<file path="src/rtl/i2c_codec_responder.sv">
// i2c_codec_responder: write-only I2C target modelling the WM8731 control port.
// Accepts <dev_addr+W> <reg_idx[6:0],data[8]> <data[7:0]>, ACKs each byte and
// stores the 9-bit value into a 16-entry register file.
//
// state    | meaning
// ---------+--------------------------------------------------------------
// S_IDLE   | bus idle or released, waiting for START
// S_ADDR   | shifting in device address + R/W bit
// S_ACK_A  | pulling SDA low for the address ACK
// S_BYTE1  | shifting in {reg_idx[6:0], data[8]}
// S_ACK_1  | pulling SDA low for the first data ACK
// S_BYTE2  | shifting in data[7:0]; commit on its last bit
// S_ACK_2  | pulling SDA low for the second data ACK
// S_IGNORE | not addressed / transaction done, wait for START or STOP
module i2c_codec_responder #(
  parameter logic [6:0] DEV_ADDR   = 7'h1A,
  parameter int         FILTER_LEN = 3
) (
  input  logic       clk,
  input  logic       reset_n,
  input  logic       scl_i,
  input  logic       sda_i,
  output logic       sda_oe,
  output logic       busy,
  output logic       wr_valid,
  output logic [6:0] wr_addr,
  output logic [8:0] wr_data,
  input  logic [3:0] rd_addr,
  output logic [8:0] rd_data,
  output logic [7:0] nack_cnt
);

  typedef enum logic [2:0] {
    S_IDLE, S_ADDR, S_ACK_A, S_BYTE1, S_ACK_1, S_BYTE2, S_ACK_2, S_IGNORE
  } state_t;

  localparam logic [3:0] FCNT_INIT = 4'(FILTER_LEN - 1);

  // index 0 = SCL, index 1 = SDA
  logic [1:0] sync1_q, sync2_q, filt_q, filt_dly_q;
  logic [3:0] fcnt_q [2];

  logic scl_f, sda_f, scl_p, sda_p;
  logic scl_rise, scl_fall, start_det, stop_det;
  logic [7:0] byte_in;

  state_t     state_q, state_d;
  logic [3:0] bit_cnt_q, bit_cnt_d;
  logic [7:0] shift_q, shift_d;
  logic [6:0] idx_q, idx_d;
  logic       d8_q, d8_d;
  logic       busy_q, busy_d;
  logic       wr_valid_q, wr_valid_d;
  logic [6:0] wr_addr_q, wr_addr_d;
  logic [8:0] wr_data_q, wr_data_d;
  logic [7:0] nack_q, nack_d;
  logic [8:0] regs_q [16];
  logic [8:0] regs_d [16];

  // Synchronize both pins, then only follow a new level once it has been
  // stable for FILTER_LEN samples (down-counter hits terminal count 0).
  // Both pins share one path so their relative ordering is preserved.
  always_ff @(posedge clk or negedge reset_n) begin
    if (!reset_n) begin
      sync1_q    <= '1;
      sync2_q    <= '1;
      filt_q     <= '1;
      filt_dly_q <= '1;
      fcnt_q[0]  <= FCNT_INIT;
      fcnt_q[1]  <= FCNT_INIT;
    end else begin
      sync1_q    <= {sda_i, scl_i};
      sync2_q    <= sync1_q;
      filt_dly_q <= filt_q;
      for (int i = 0; i < 2; i++) begin
        if (sync2_q[i] == filt_q[i]) begin
          fcnt_q[i] <= FCNT_INIT;
        end else if (fcnt_q[i] == 4'd0) begin
          filt_q[i] <= sync2_q[i];
          fcnt_q[i] <= FCNT_INIT;
        end else begin
          fcnt_q[i] <= fcnt_q[i] - 4'd1;
        end
      end
    end
  end

  assign scl_f     = filt_q[0];
  assign sda_f     = filt_q[1];
  assign scl_p     = filt_dly_q[0];
  assign sda_p     = filt_dly_q[1];
  assign scl_rise  = scl_f & ~scl_p;
  assign scl_fall  = ~scl_f & scl_p;
  assign start_det = scl_f & scl_p & sda_p & ~sda_f;
  assign stop_det  = scl_f & scl_p & ~sda_p & sda_f;
  assign byte_in   = {shift_q[6:0], sda_f};

  // State and datapath registers.
  always_ff @(posedge clk or negedge reset_n) begin
    if (!reset_n) begin
      state_q    <= S_IDLE;
      bit_cnt_q  <= '0;
      shift_q    <= '0;
      idx_q      <= '0;
      d8_q       <= 1'b0;
      busy_q     <= 1'b0;
      wr_valid_q <= 1'b0;
      wr_addr_q  <= '0;
      wr_data_q  <= '0;
      nack_q     <= '0;
      for (int i = 0; i < 16; i++) regs_q[i] <= '0;
    end else begin
      state_q    <= state_d;
      bit_cnt_q  <= bit_cnt_d;
      shift_q    <= shift_d;
      idx_q      <= idx_d;
      d8_q       <= d8_d;
      busy_q     <= busy_d;
      wr_valid_q <= wr_valid_d;
      wr_addr_q  <= wr_addr_d;
      wr_data_q  <= wr_data_d;
      nack_q     <= nack_d;
      for (int i = 0; i < 16; i++) regs_q[i] <= regs_d[i];
    end
  end

  // Next-state: START/STOP first, then bit shifting and ACK sequencing.
  always_comb begin
    state_d    = state_q;
    bit_cnt_d  = bit_cnt_q;
    shift_d    = shift_q;
    idx_d      = idx_q;
    d8_d       = d8_q;
    busy_d     = busy_q;
    wr_valid_d = 1'b0;
    wr_addr_d  = wr_addr_q;
    wr_data_d  = wr_data_q;
    nack_d     = nack_q;
    for (int i = 0; i < 16; i++) regs_d[i] = regs_q[i];

    if (start_det) begin
      state_d   = S_ADDR;
      bit_cnt_d = '0;
      busy_d    = 1'b1;
    end else if (stop_det) begin
      state_d   = S_IDLE;
      bit_cnt_d = '0;
      busy_d    = 1'b0;
    end else begin
      case (state_q)
        S_ADDR, S_BYTE1, S_BYTE2: begin
          if (scl_rise && bit_cnt_q != 4'd8) begin
            shift_d   = byte_in;
            bit_cnt_d = bit_cnt_q + 4'd1;
            // last bit of the value byte: commit the write
            if (state_q == S_BYTE2 && bit_cnt_q == 4'd7) begin
              wr_addr_d  = idx_q;
              wr_data_d  = {d8_q, byte_in};
              wr_valid_d = 1'b1;
              if (idx_q == 7'h0F) begin
                for (int i = 0; i < 16; i++) regs_d[i] = '0;
              end else if (idx_q < 7'h0F) begin
                regs_d[idx_q[3:0]] = {d8_q, byte_in};
              end
            end
          end else if (scl_fall && bit_cnt_q == 4'd8) begin
            // SCL low after the 8th bit: ACK slot begins
            bit_cnt_d = '0;
            case (state_q)
              S_ADDR: begin
                if (shift_q[7:1] == DEV_ADDR && !shift_q[0]) begin
                  state_d = S_ACK_A;
                end else begin
                  state_d = S_IGNORE;
                  if (nack_q != 8'hFF) nack_d = nack_q + 8'd1;
                end
              end
              S_BYTE1: begin
                idx_d   = shift_q[7:1];
                d8_d    = shift_q[0];
                state_d = S_ACK_1;
              end
              default: state_d = S_ACK_2;
            endcase
          end
        end
        S_ACK_A: if (scl_fall) state_d = S_BYTE1;
        S_ACK_1: if (scl_fall) state_d = S_BYTE2;
        S_ACK_2: if (scl_fall) state_d = S_IGNORE;
        default: ;
      endcase
    end
  end

  // Outputs: SDA is pulled only in ACK states, so reset releases it at once.
  always_comb begin
    sda_oe   = (state_q == S_ACK_A) || (state_q == S_ACK_1) || (state_q == S_ACK_2);
    busy     = busy_q;
    wr_valid = wr_valid_q;
    wr_addr  = wr_addr_q;
    wr_data  = wr_data_q;
    nack_cnt = nack_q;
    rd_data  = regs_q[rd_addr];
  end

endmodule

</file>
<file path="config.mk">
export PLATFORM = asap7
export DESIGN_NAME = i2c_codec_responder
export DESIGN_NICKNAME = d
export VERILOG_FILES = /design/src/rtl/i2c_codec_responder.sv
export SDC_FILE = /design/constraint.sdc
export NUM_CORES = 1
export LEC_CHECK = 0
export BUFFER_PORTS_ARGS = -buffer_cell BUFx2_ASAP7_75t_R
export CORE_MARGIN = 1.2
export CORE_UTILIZATION = 62
export CORNER = BC
export DETAILED_ROUTE_END_ITERATION = 8
export PLACE_DENSITY = 0.8
export SYNTH_ARGS = -nofsm -noshare
export SYNTH_HDL_FRONTEND = slang
export SYNTH_SLANG_ARGS = --single-unit
export TNS_END_PERCENT = 5
</file>
<file path="constraint.sdc">
# times in ps, capacitances in fF
create_clock -name clk -period 510 [get_ports clk]
set_input_delay 25.5 -clock clk [delete_from_list [all_inputs] [get_ports clk]]
set_output_delay 25.5 -clock clk [all_outputs]
set_load 5 [all_outputs]
</file>
==> run_results.csv, run 1 <==
group,metric,value,unit
hold_path,min_path_type,"in -> async",
timing,fmax,2960,MHz
layout,drive_above_1_share,0.209,
route,wl_m4,427,um
logic_synthesis,syn_area_per_cell,0.148,um2
clock_tree,h-tree-depth,1,
logic_synthesis,synthTopCellsByArea,"DFFASRHQNx1 (48%), NAND2x1 (5.9%), OAI22x1 (5.7%), OR3x1 (5.1%), OAI21x1 (4.9%)",
floorplanning,fp.dieW,18.7,um
route,viasPerCell,7.73,
setup_path,cpMostUsedCell,"AND4x1",
route,drc,0,
placed_design,routabilityCongestion,0.548,
power_and_ir_drop,power_density,7550,mW/mm2
setup_path,crit-reg2reg-launch,"bit_cnt_q[0]$_DFFE_PN0P_",
timing,holdWs,11.4,ps
layout,num_antenna_cells,0,
setup_path,slowest_stage,"AND4x1",
logic_synthesis,ys_seq_area_frac,0.483,
placed_design,port_buffers,43,
outcome,status,"finished, final reports clean",
floorplanning,boundaryPins,44,
route,antenna_left,0,
timing,hold_viol,0,
layout,finalInstanceArea,178,um2
route,m3_length,1710,um
timing,finClkSkew,5.27,ps
clock_tree,root_buffer,"BUFx4",
setup_path,critPathLaunchType,"register",
clock_tree,cts_resized,0,
route,wl_m2,1120,um
timing,fin_setup_tns,0,ps
timing,min_period_over_period,0.662,
clock_tree,numCtsBuffers,24,
floorplanning,dieHeight,18.7,um
flow_run,maxCapViolCount,0,
route,drt_iter0_drc,299,
clock_tree,cts_tree,"built",
clock_tree,path_clk_slew,12,ps
clock_tree,cts_setup_buffers,0,
grt,grt-ovfl-total,0,
timing,setup_viol,0,
route,drt-wirelength-per-cell,2.31,um
clock_tree,clockBufferDepth,3,
logic_synthesis,synth-async-reset-ratio,1.00,
logic_synthesis,synth_top_cell_by_area,"DFFASRHQNx1",
timing,fin_crit,338,ps
logic_synthesis,synth_top_flop_cell,"DFFASRHQNx1",
layout,fin_nets,1312,
grt,grt_max_degree,95,
grt,grt_usage,0.114,
logic_synthesis,syn_inst,1110,
floorplanning,core,258,um2
floorplanning,rows,59,
timing,slew_headroom,0.327,
power_and_ir_drop,vdd_drop_max,0.00392,V
logic_synthesis,synth_most_common_cell,"DFFASRHQNx1",
setup_path,crit_family,"simple AND/OR/NAND/NOR gates",
setup_path,crit_required,573,ps
clock_tree,worst_skew_pair.late_latency,72,ps
logic_synthesis,yosys_register_bits,209,
timing,rsz0062_at_grt,"no",
power_and_ir_drop,p_leak,83.1,nW
logic_synthesis,netlist_area,164,um2
setup_path,slowest_delay,84,ps
route,dr.pass1.iters,8,
setup_path,critPathBufInv,1,
grt,grt_pass1_wl,5200,um
route,via_count,11100,
timing,max_slew.worst_pin.slew,215,ps
logic_synthesis,netlist.area_leader.share,0.483,
placed_design,placed_cell_area,171,um2
timing,drv_slew,0,
setup_path,worst_ep_arrival_time,401,ps
setup_path,critPathLaunch,"bit_cnt_q[0]$_DFFE_PN0P_",
layout,area_growth_syn_to_layout,8.45,%
setup_path,criticalPathCategory,"reg -> reg",
grt,grt_pass1_vias,9694,
floorplanning,initial_core_util,0.636,
logic_synthesis,synth_cell_types,37,
placed_design,hpwl,2190,um
logic_synthesis,synth_warnings,1,
setup_path,r2r_slack,172,ps
clock_tree,cts_sinks,209,
route,wl,3320,um
floorplanning,dieArea,348,um2
setup_path,endpoint_kind,"register",
logic_synthesis,synth.top_cells.by_count,"DFFASRHQNx1 (209), INVx1 (119), NAND2x1 (110)",
setup_path,cp_max_fo,27,
setup_path,cp_cell_sequence,"NOR3x2 -> AND4x1 -> AND4x1 -> BUFx3 -> OR3x1 -> OAI21x1",
==> power by group <==
part	internal [W]	total, W	leakage, nW	switching [W]
logic	0.000112	0.000279	56.8	0.000168
clock network	0.000297	0.000511	5.13	0.000213
registers	0.000410	0.000553	21.3	0.000143
==> stage by stage <==
stage / util / setup WS (ps) / std cells / power [W]
finish: 0.689 / 172 / 1438 / 0.00134
floorplan: - / 298 / 1318 / 0.000800
detailed placement: 0.662 / 183 / 1382 / 0.000833
global route: 0.689 / 163 / 1438 / 0.00138
global placement: 0.662 / 189 / 1382 / 0.000830
CTS: 0.689 / 179 / 1437 / 0.00134
==> state kept, by name, summed over array words and instances (netlist names), 3 cells and up <==
register	count
bit_cnt_q	4
fcnt_q	8
idx_q	7
nack_cnt	8
regs_q	144
shift_q	8
state_q	3
wr_addr	7
wr_data	9
==> worst register-to-register path: stages, from the launching register on <==
cell         delay, ps
DFFASRHQNx1         71
NOR3x2              18
AND4x1              64
AND4x1              92
BUFx3               43
OR3x1               32
OAI21x1              8
==> cell usage in the layout (no fill, tap or decap), drive strengths merged, types with 35 or more instances in the layout <==
cell       count
OAI21         69
OA21          47
OAI22         64
BUF          106
NOR2          39
NAND2        111
OR2           35
TIEHI        209
DFFASRHQN    209
AND3          41
OA211         63
INV          122
OR3           95
==> final cells by class <==
| class | count | area (um2) |
|---|---|---|
| multi-input cells | 674 | 69.6 |
| well taps | 118 | 3.44 |
| repair buffers | 64 | 4.91 |
| clock buffers | 42 | 6.12 |
| tie cells | 209 | 9.14 |
| flip-flops and latches | 209 | 79.2 |
| fillers | 1376 | 80.2 |
| inverters | 122 | 5.45 |
==> what timing repair did <==
| action | 4_1_cts | 5_1_grt |
|---|---|---|
| hold buffers | 13 | 1 |
| hold endpoints to repair | 70 | 2 |
| endpoints found under the setup margin | 0 | 0 |
==> final timing paths <==
path	end	depth (start not counted)
worst max-delay path	regs_q[51]$_DFFE_PN0P_	6
worst min-delay path	regs_q[82]$_DFFE_PN0P_	4
worst max register to register	regs_q[51]$_DFFE_PN0P_	6
worst min register to register	sync2_q[1]$_DFF_PN1_	1
max in group asynchronous	regs_q[53]$_DFFE_PN0P_	5
min in group clk	sync1_q[0]$_DFF_PN1_	6
==> per-layer routing <==
layer / vias to the layer above / track usage / part of all wire
M4: 80 / 0.0205 / 0.13
M1: 3946 / - / -
M7: - / 0 / 0
M3: 889 / 0.242 / 0.51
M6: 0 / 0 / 0
M2: 6196 / 0.280 / 0.34
M5: 0 / 0.0162 / 0.020
==> cell families after synthesis <==
kind of cell           share of synthesized area
AO/OA/AOI/OAI                              0.207
other                                   0.000267
buffers and inverters                     0.0925
XOR/XNOR                                 0.00800
AND/OR/NAND/NOR                            0.209
flip-flops                                 0.483
Power figures use the tool's default switching activity.
==> run 2, diff against run 1 <==
Clock period 510 ps to 340 ps, I/O delays scaled along.
==> run 2 against run 1 <==
- final area rose by 0.87%
- non-clock buffer count rose by 19
- sequential cell count did not move
- die area is the same
- critical path depth is 1 lower
==> run_results.csv, run 2 (same netlist as run 1, synthesis figures left out) <==
group,metric,value,unit
outcome,status,"finished, final reports clean",
clock_tree,cts_setup_buffers,0,
timing,finClkSkew,4.66,ps
timing,fin_setup_tns,0,ps
floorplanning,fp.dieW,18.7,um
timing,hold_viol,0,
route,drc,0,
timing,setup_viol,0,
clock_tree,numCtsBuffers,24,
layout,area_growth_syn_to_layout,9.39,%
setup_path,crit_required,395,ps
floorplanning,initial_core_util,0.636,
route,drt-wirelength-per-cell,2.31,um
route,top_layer_used,"M5",
setup_path,rr_worst_depth,5,
setup_path,worst_ep_arrival_time,338,ps
timing,slew_headroom,0.345,
timing,drv_slew,0,
route,viasPerCell,7.72,
layout,final_cell_mix,"DFFASRHQNx1 (209), TIEHIx1 (209), INVx1 (119)",
clock_tree,path_clk_slew,12,ps
layout,num_antenna_cells,0,
grt,grt_pass1_wl,5260,um
grt,grt-ovfl-total,0,
route,wl,3360,um
route,m3_length,1750,um
setup_path,r2r_slack,57,ps
setup_path,critPathBufInv,0,
setup_path,cpMostUsedCell,"AND4x1",
floorplanning,dieHeight,18.7,um
timing,max_slew.worst_pin.slew,210,ps
layout,finalInstanceArea,179,um2
clock_tree,root_buffer,"BUFx4",
floorplanning,boundaryPins,44,
layout,largest_reg_flops,144,
power_and_ir_drop,p_leak,84.9,nW
clock_tree,cts_sinks,209,
clock_tree,cts_tree,"built",
placed_design,port_buffers,43,
route,wl_m2,1110,um
hold_path,min_path_type,"in -> reg",
setup_path,crit_family,"simple AND/OR/NAND/NOR gates",
placed_design,place_ws,67.4,ps
route,dr.pass1.iters,4,
grt,grt_usage,0.116,
timing,rsz0062_at_grt,"no",
clock_tree,cts_resized,0,
layout,largest-register,"regs_q",
route,wl_m4,427,um
placed_design,hpwl,2240,um
flow_run,maxCapViolCount,0,
timing,fmax,3540,MHz
timing,min_period_over_period,0.831,
clock_tree,worst_skew_pair.late_latency,72,ps
setup_path,crit-reg2reg-launch,"bit_cnt_q[0]$_DFFE_PN0P_",
timing,layout_setup_ws,57.4,ps
setup_path,criticalPathCategory,"reg -> reg",
hold_path,holdPathEnd,"sync1_q[0]$_DFF_PN1_",
route,antenna_left,0,
setup_path,slowest_stage,"AND4x1",
power_and_ir_drop,finalPower,0.00201,W
route,via_count,11200,
setup_path,slowest_delay,78,ps
hold_path,hp-start,"scl_i",
hold_path,worstHoldPathCells,6,
placed_design,routabilityCongestion,0.549,
route,drt_iter0_drc,250,
timing,fin_crit,283,ps
setup_path,timing.rr.end,"regs_q[39]$_DFFE_PN0P_",
floorplanning,dieArea,348,um2
layout,drive_above_1_share,0.220,
layout,fin_nets,1331,
setup_path,critPathLaunchType,"register",
power_and_ir_drop,vdd_drop_max,0.00500,V
floorplanning,rows,59,
grt,grt_max_degree,55,
setup_path,cp_cell_sequence,"NOR3x2 -> AND4x1 -> AND4x1 -> AND3x1 -> OR2x2",
grt,grt_pass1_vias,10000,
clock_tree,clockBufferDepth,3,
setup_path,cp_max_fo,18,
setup_path,endpoint_kind,"register",
power_and_ir_drop,power_density,11200,mW/mm2
clock_tree,h-tree-depth,1,
setup_path,path_depth,5,
floorplanning,core,258,um2
placed_design,placed_cell_area,172,um2
## run 2: worst reg2reg max path: stages (launching register included)
cell	delay, ps
DFFASRHQNx1	70
NOR3x2	18
AND4x1	54
AND4x1	81
AND3x1	30
OR2x2	14
## run 2: layout make-up
cell class / count / area, um2
Timing Repair Buffer: 83 / 6.74
Tie cell: 209 / 9.14
Fill cell: 1370 / 78.7
Sequential cell: 209 / 79.2
Clock buffer: 41 / 5.85
Inverter: 122 / 5.45
Tap cell: 118 / 3.44
Multi-Input combinational cell: 674 / 69.6
## run 2: repair_timing
item	in CTS	in global routing
hold endpoints to repair	62	0
hold buffers	15	0
setup endpoints to repair	0	0
## run 2: worst max path at each step
stage                                  start                      to  slack, ps
floorplan           bit_cnt_q[0]$_DFFE_PN0P_  regs_q[43]$_DFFE_PN0P_        128
finish              bit_cnt_q[0]$_DFFE_PN0P_  regs_q[39]$_DFFE_PN0P_         57
global route        bit_cnt_q[0]$_DFFE_PN0P_  regs_q[39]$_DFFE_PN0P_         53
global placement    bit_cnt_q[0]$_DFFE_PN0P_  regs_q[79]$_DFFE_PN0P_         72
CTS                 bit_cnt_q[0]$_DFFE_PN0P_  regs_q[39]$_DFFE_PN0P_         63
detailed placement  bit_cnt_q[0]$_DFFE_PN0P_  regs_q[72]$_DFFE_PN0P_         67
## run 2: layer usage
| metal | GRT usage | vias up |
|---|---|---|
| M7 | 0 | - |
| M6 | 0 | 0 |
| M5 | 0.0179 | 0 |
| M4 | 0.0198 | 85 |
| M3 | 0.246 | 791 |
| M2 | 0.282 | 6379 |
| M1 | - | 3983 |
## run 2: report_power, final
part | total [W] | internal, W | switching (W)
logic | 0.000585 | 0.000184 | 0.000400
registers | 0.000684 | 0.000615 | 0.0000688
clock network | 0.000741 | 0.000423 | 0.000318
total | 0.00201 | 0.00122 | 0.000786
## run 2: through the flow
step           utilization  cells  hold slack, ps
6_report             0.695   1456            3.75
5_1_grt              0.695   1456            1.15
4_1_cts              0.695   1456            1.18
3_5_place_dp         0.668   1400            18.3
3_3_place_gp         0.668   1400            18.1
2_1_floorplan            -   1318           -8.79
==> run 3, diff against run 2 <==
Settings changed: CORE_UTILIZATION 62 to 56, PLACE_DENSITY 0.8 to 0.76.
Clock period 340 ps to 230 ps, I/O delays scaled along.
==> run 3 against run 2 <==
- the run now ends with setup timing unresolved
- die area grew 9.3%
- highest routed layer unchanged
- count of clock-buffer cells in the layout is 1 higher
- via count grew 1.5%
- critical path type is now reg -> out
- global-route usage decreased by 0.81 points
- largest power group unchanged
==> run_results.csv, run 3 (same netlist as run 1, synthesis figures left out) <==
group,metric,value,unit
layout,fin_cells,1533,
grt,grt_usage,0.108,
timing,fmax,4200,MHz
route,antenna_left,0,
route,wl_m2,1200,um
timing,setup_viol,9,
timing,hold_viol,0,
floorplanning,core,286,um2
timing,holdWs,10.2,ps
route,via_count,11400,
timing,slew_headroom,0.551,
floorplanning,dieArea,381,um2
layout,largest-register,"regs_q",
clock_tree,worst_skew_pair.late_latency,71,ps
clock_tree,h-tree-depth,1,
timing,rsz0062_at_grt,"yes",
placed_design,port_buffers,43,
layout,drive_above_1_share,0.260,
hold_path,min_path_type,"in -> async",
flow_run,maxCapViolCount,0,
setup_path,critPathLaunchType,"register",
clock_tree,root_buffer,"BUFx4",
layout,fin_nets,1401,
setup_path,endpoint_kind,"output port",
layout,seq_area,79.2,um2
outcome,violations,"setup timing",
layout,nFillCells,1531,
layout,multiInputGateArea,69.6,um2
setup_path,crit_required,219,ps
clock_tree,clockBufferDepth,3,
placed_design,placed_cell_area,178,um2
timing,min_period_over_period,1.04,
setup_path,cp_cell_sequence,"NAND2x1 -> OA211x2 -> OR3x1 -> AND3x1 -> AO21x1 -> BUFx3",
placed_design,dpl.cell_count,1448,
grt,grt_max_degree,64,
timing,max_slew.worst_pin.slew,144,ps
floorplanning,rows,62,
power_and_ir_drop,vdd_drop_max,0.00679,V
placed_design,hpwl,2350,um
layout,area_growth_syn_to_layout,14.2,%
clock_tree,numCtsBuffers,24,
clock_tree,path_clk_slew,13,ps
layout,largest_reg_flops,144,
layout,finalInstanceArea,187,um2
floorplanning,initial_core_util,0.574,
outcome,status,"complete, but fails checks",
grt,grt-ovfl-total,0,
floorplanning,boundaryPins,44,
timing,fin_crit,238,ps
layout,final_cell_mix,"DFFASRHQNx1 (209), TIEHIx1 (209), INVx1 (119)",
clock_tree,cts_tree,"built",
setup_path,slowest_stage,"DFFASRHQNx1",
setup_path,slowest_delay,44,ps
setup_path,critPathLaunch,"regs_q[56]$_DFFE_PN0P_",
clock_tree,cts_sinks,209,
grt,grt_pass1_wl,5390,um
floorplanning,fp.dieW,19.5,um
setup_path,rr_worst_depth,6,
route,dr.pass1.iters,4,
route,drt_iter0_drc,271,
grt,grt_pass1_vias,10100,
setup_path,criticalPathCategory,"reg -> out",
setup_path,crit-reg2reg-launch,"bit_cnt_q[0]$_DFFE_PN0P_",
power_and_ir_drop,power_density,16300,mW/mm2
setup_path,cp_max_fo,2,
route,wl_m4,400,um
power_and_ir_drop,p_leak,96.2,nW
placed_design,routabilityCongestion,0.562,
timing,drv_slew,0,
route,drt-wirelength-per-cell,2.26,um
timing,finClkSkew,5.13,ps
route,wl,3460,um
route,viasPerCell,7.44,
setup_path,worst_ep_arrival_time,227,ps
layout,num_antenna_cells,0,
route,m3_length,1790,um
floorplanning,dieHeight,19.5,um
timing,layout_setup_ws,-8.27,ps
route,drc,0,
==> run 3: changes by cell type in the layout (fill, tap and decap cells not counted), sizes merged <==
cell,before,now
BUF,124,195
==> run 3: cell type report <==
type	instances	area share
timing repair buffer	153	0.0766
tie	209	0.0488
tap	124	0.0193
sequential	209	0.423
clock buffer	42	0.0315
multi-input combinational	674	0.372
inverter	122	0.0291
==> run 3: layer usage <==
layer	up-vias	GRT usage	share of wire
M1	4125	-	-
M2	6509	0.258	0.35
M3	710	0.230	0.52
M4	60	0.0175	0.12
M5	0	0.0182	0.020
M6	0	0	0
M7	-	0	0
==> run 3: repair_timing <==
item                                    CTS  global route
hold endpoints to repair                 74             0
gates resized for setup                   9             1
hold buffers                             18             0
setup buffers                            19             6
gates cloned                              0             0
pin swaps                                17            26
endpoints found under the setup margin    9            96
==> run 3: critical path: cells and delay by family, from the launching register on <==
family	cells	cell delay [ps]
AO/OA/AOI/OAI	2	44
buffers and inverters	1	17
flip-flops	1	44
AND/OR/NAND/NOR	3	49
==> run 3: worst paths after layout <==
path                                                to  slack (ps)
worst max-delay path                        rd_data[2]          -8
worst min-delay path            regs_q[49]$_DFFE_PN0P_          10
worst max register to register  regs_q[21]$_DFFE_PN0P_           5
worst min register to register    sync2_q[1]$_DFF_PN1_          32
max in group asynchronous        filt_q[1]$_DFFE_PN1P_         134
min in group clk                  sync1_q[1]$_DFF_PN1_          11
==> run 3: metrics by stage <==
stage | setup slack [ps] | setup TNS, ps | util | power, W
global placement | 8.23 | 0 | 0.622 | 0.00195
global route | -14.4 | -125 | 0.656 | 0.00314
detailed placement | 6.23 | 0 | 0.622 | 0.00195
CTS | -8.88 | -69.1 | 0.654 | 0.00305
floorplan | 18.2 | 0 | - | 0.00177
finish | -8.27 | -59.1 | 0.656 | 0.00305
==> run 3: power breakdown <==
| part | total [W] | internal (W) | switching (W) |
|---|---|---|---|
| Sequential | 0.000978 | 0.000908 | 0.0000700 |
| Clock | 0.00110 | 0.000625 | 0.000475 |
| Combinational | 0.000971 | 0.000324 | 0.000647 |
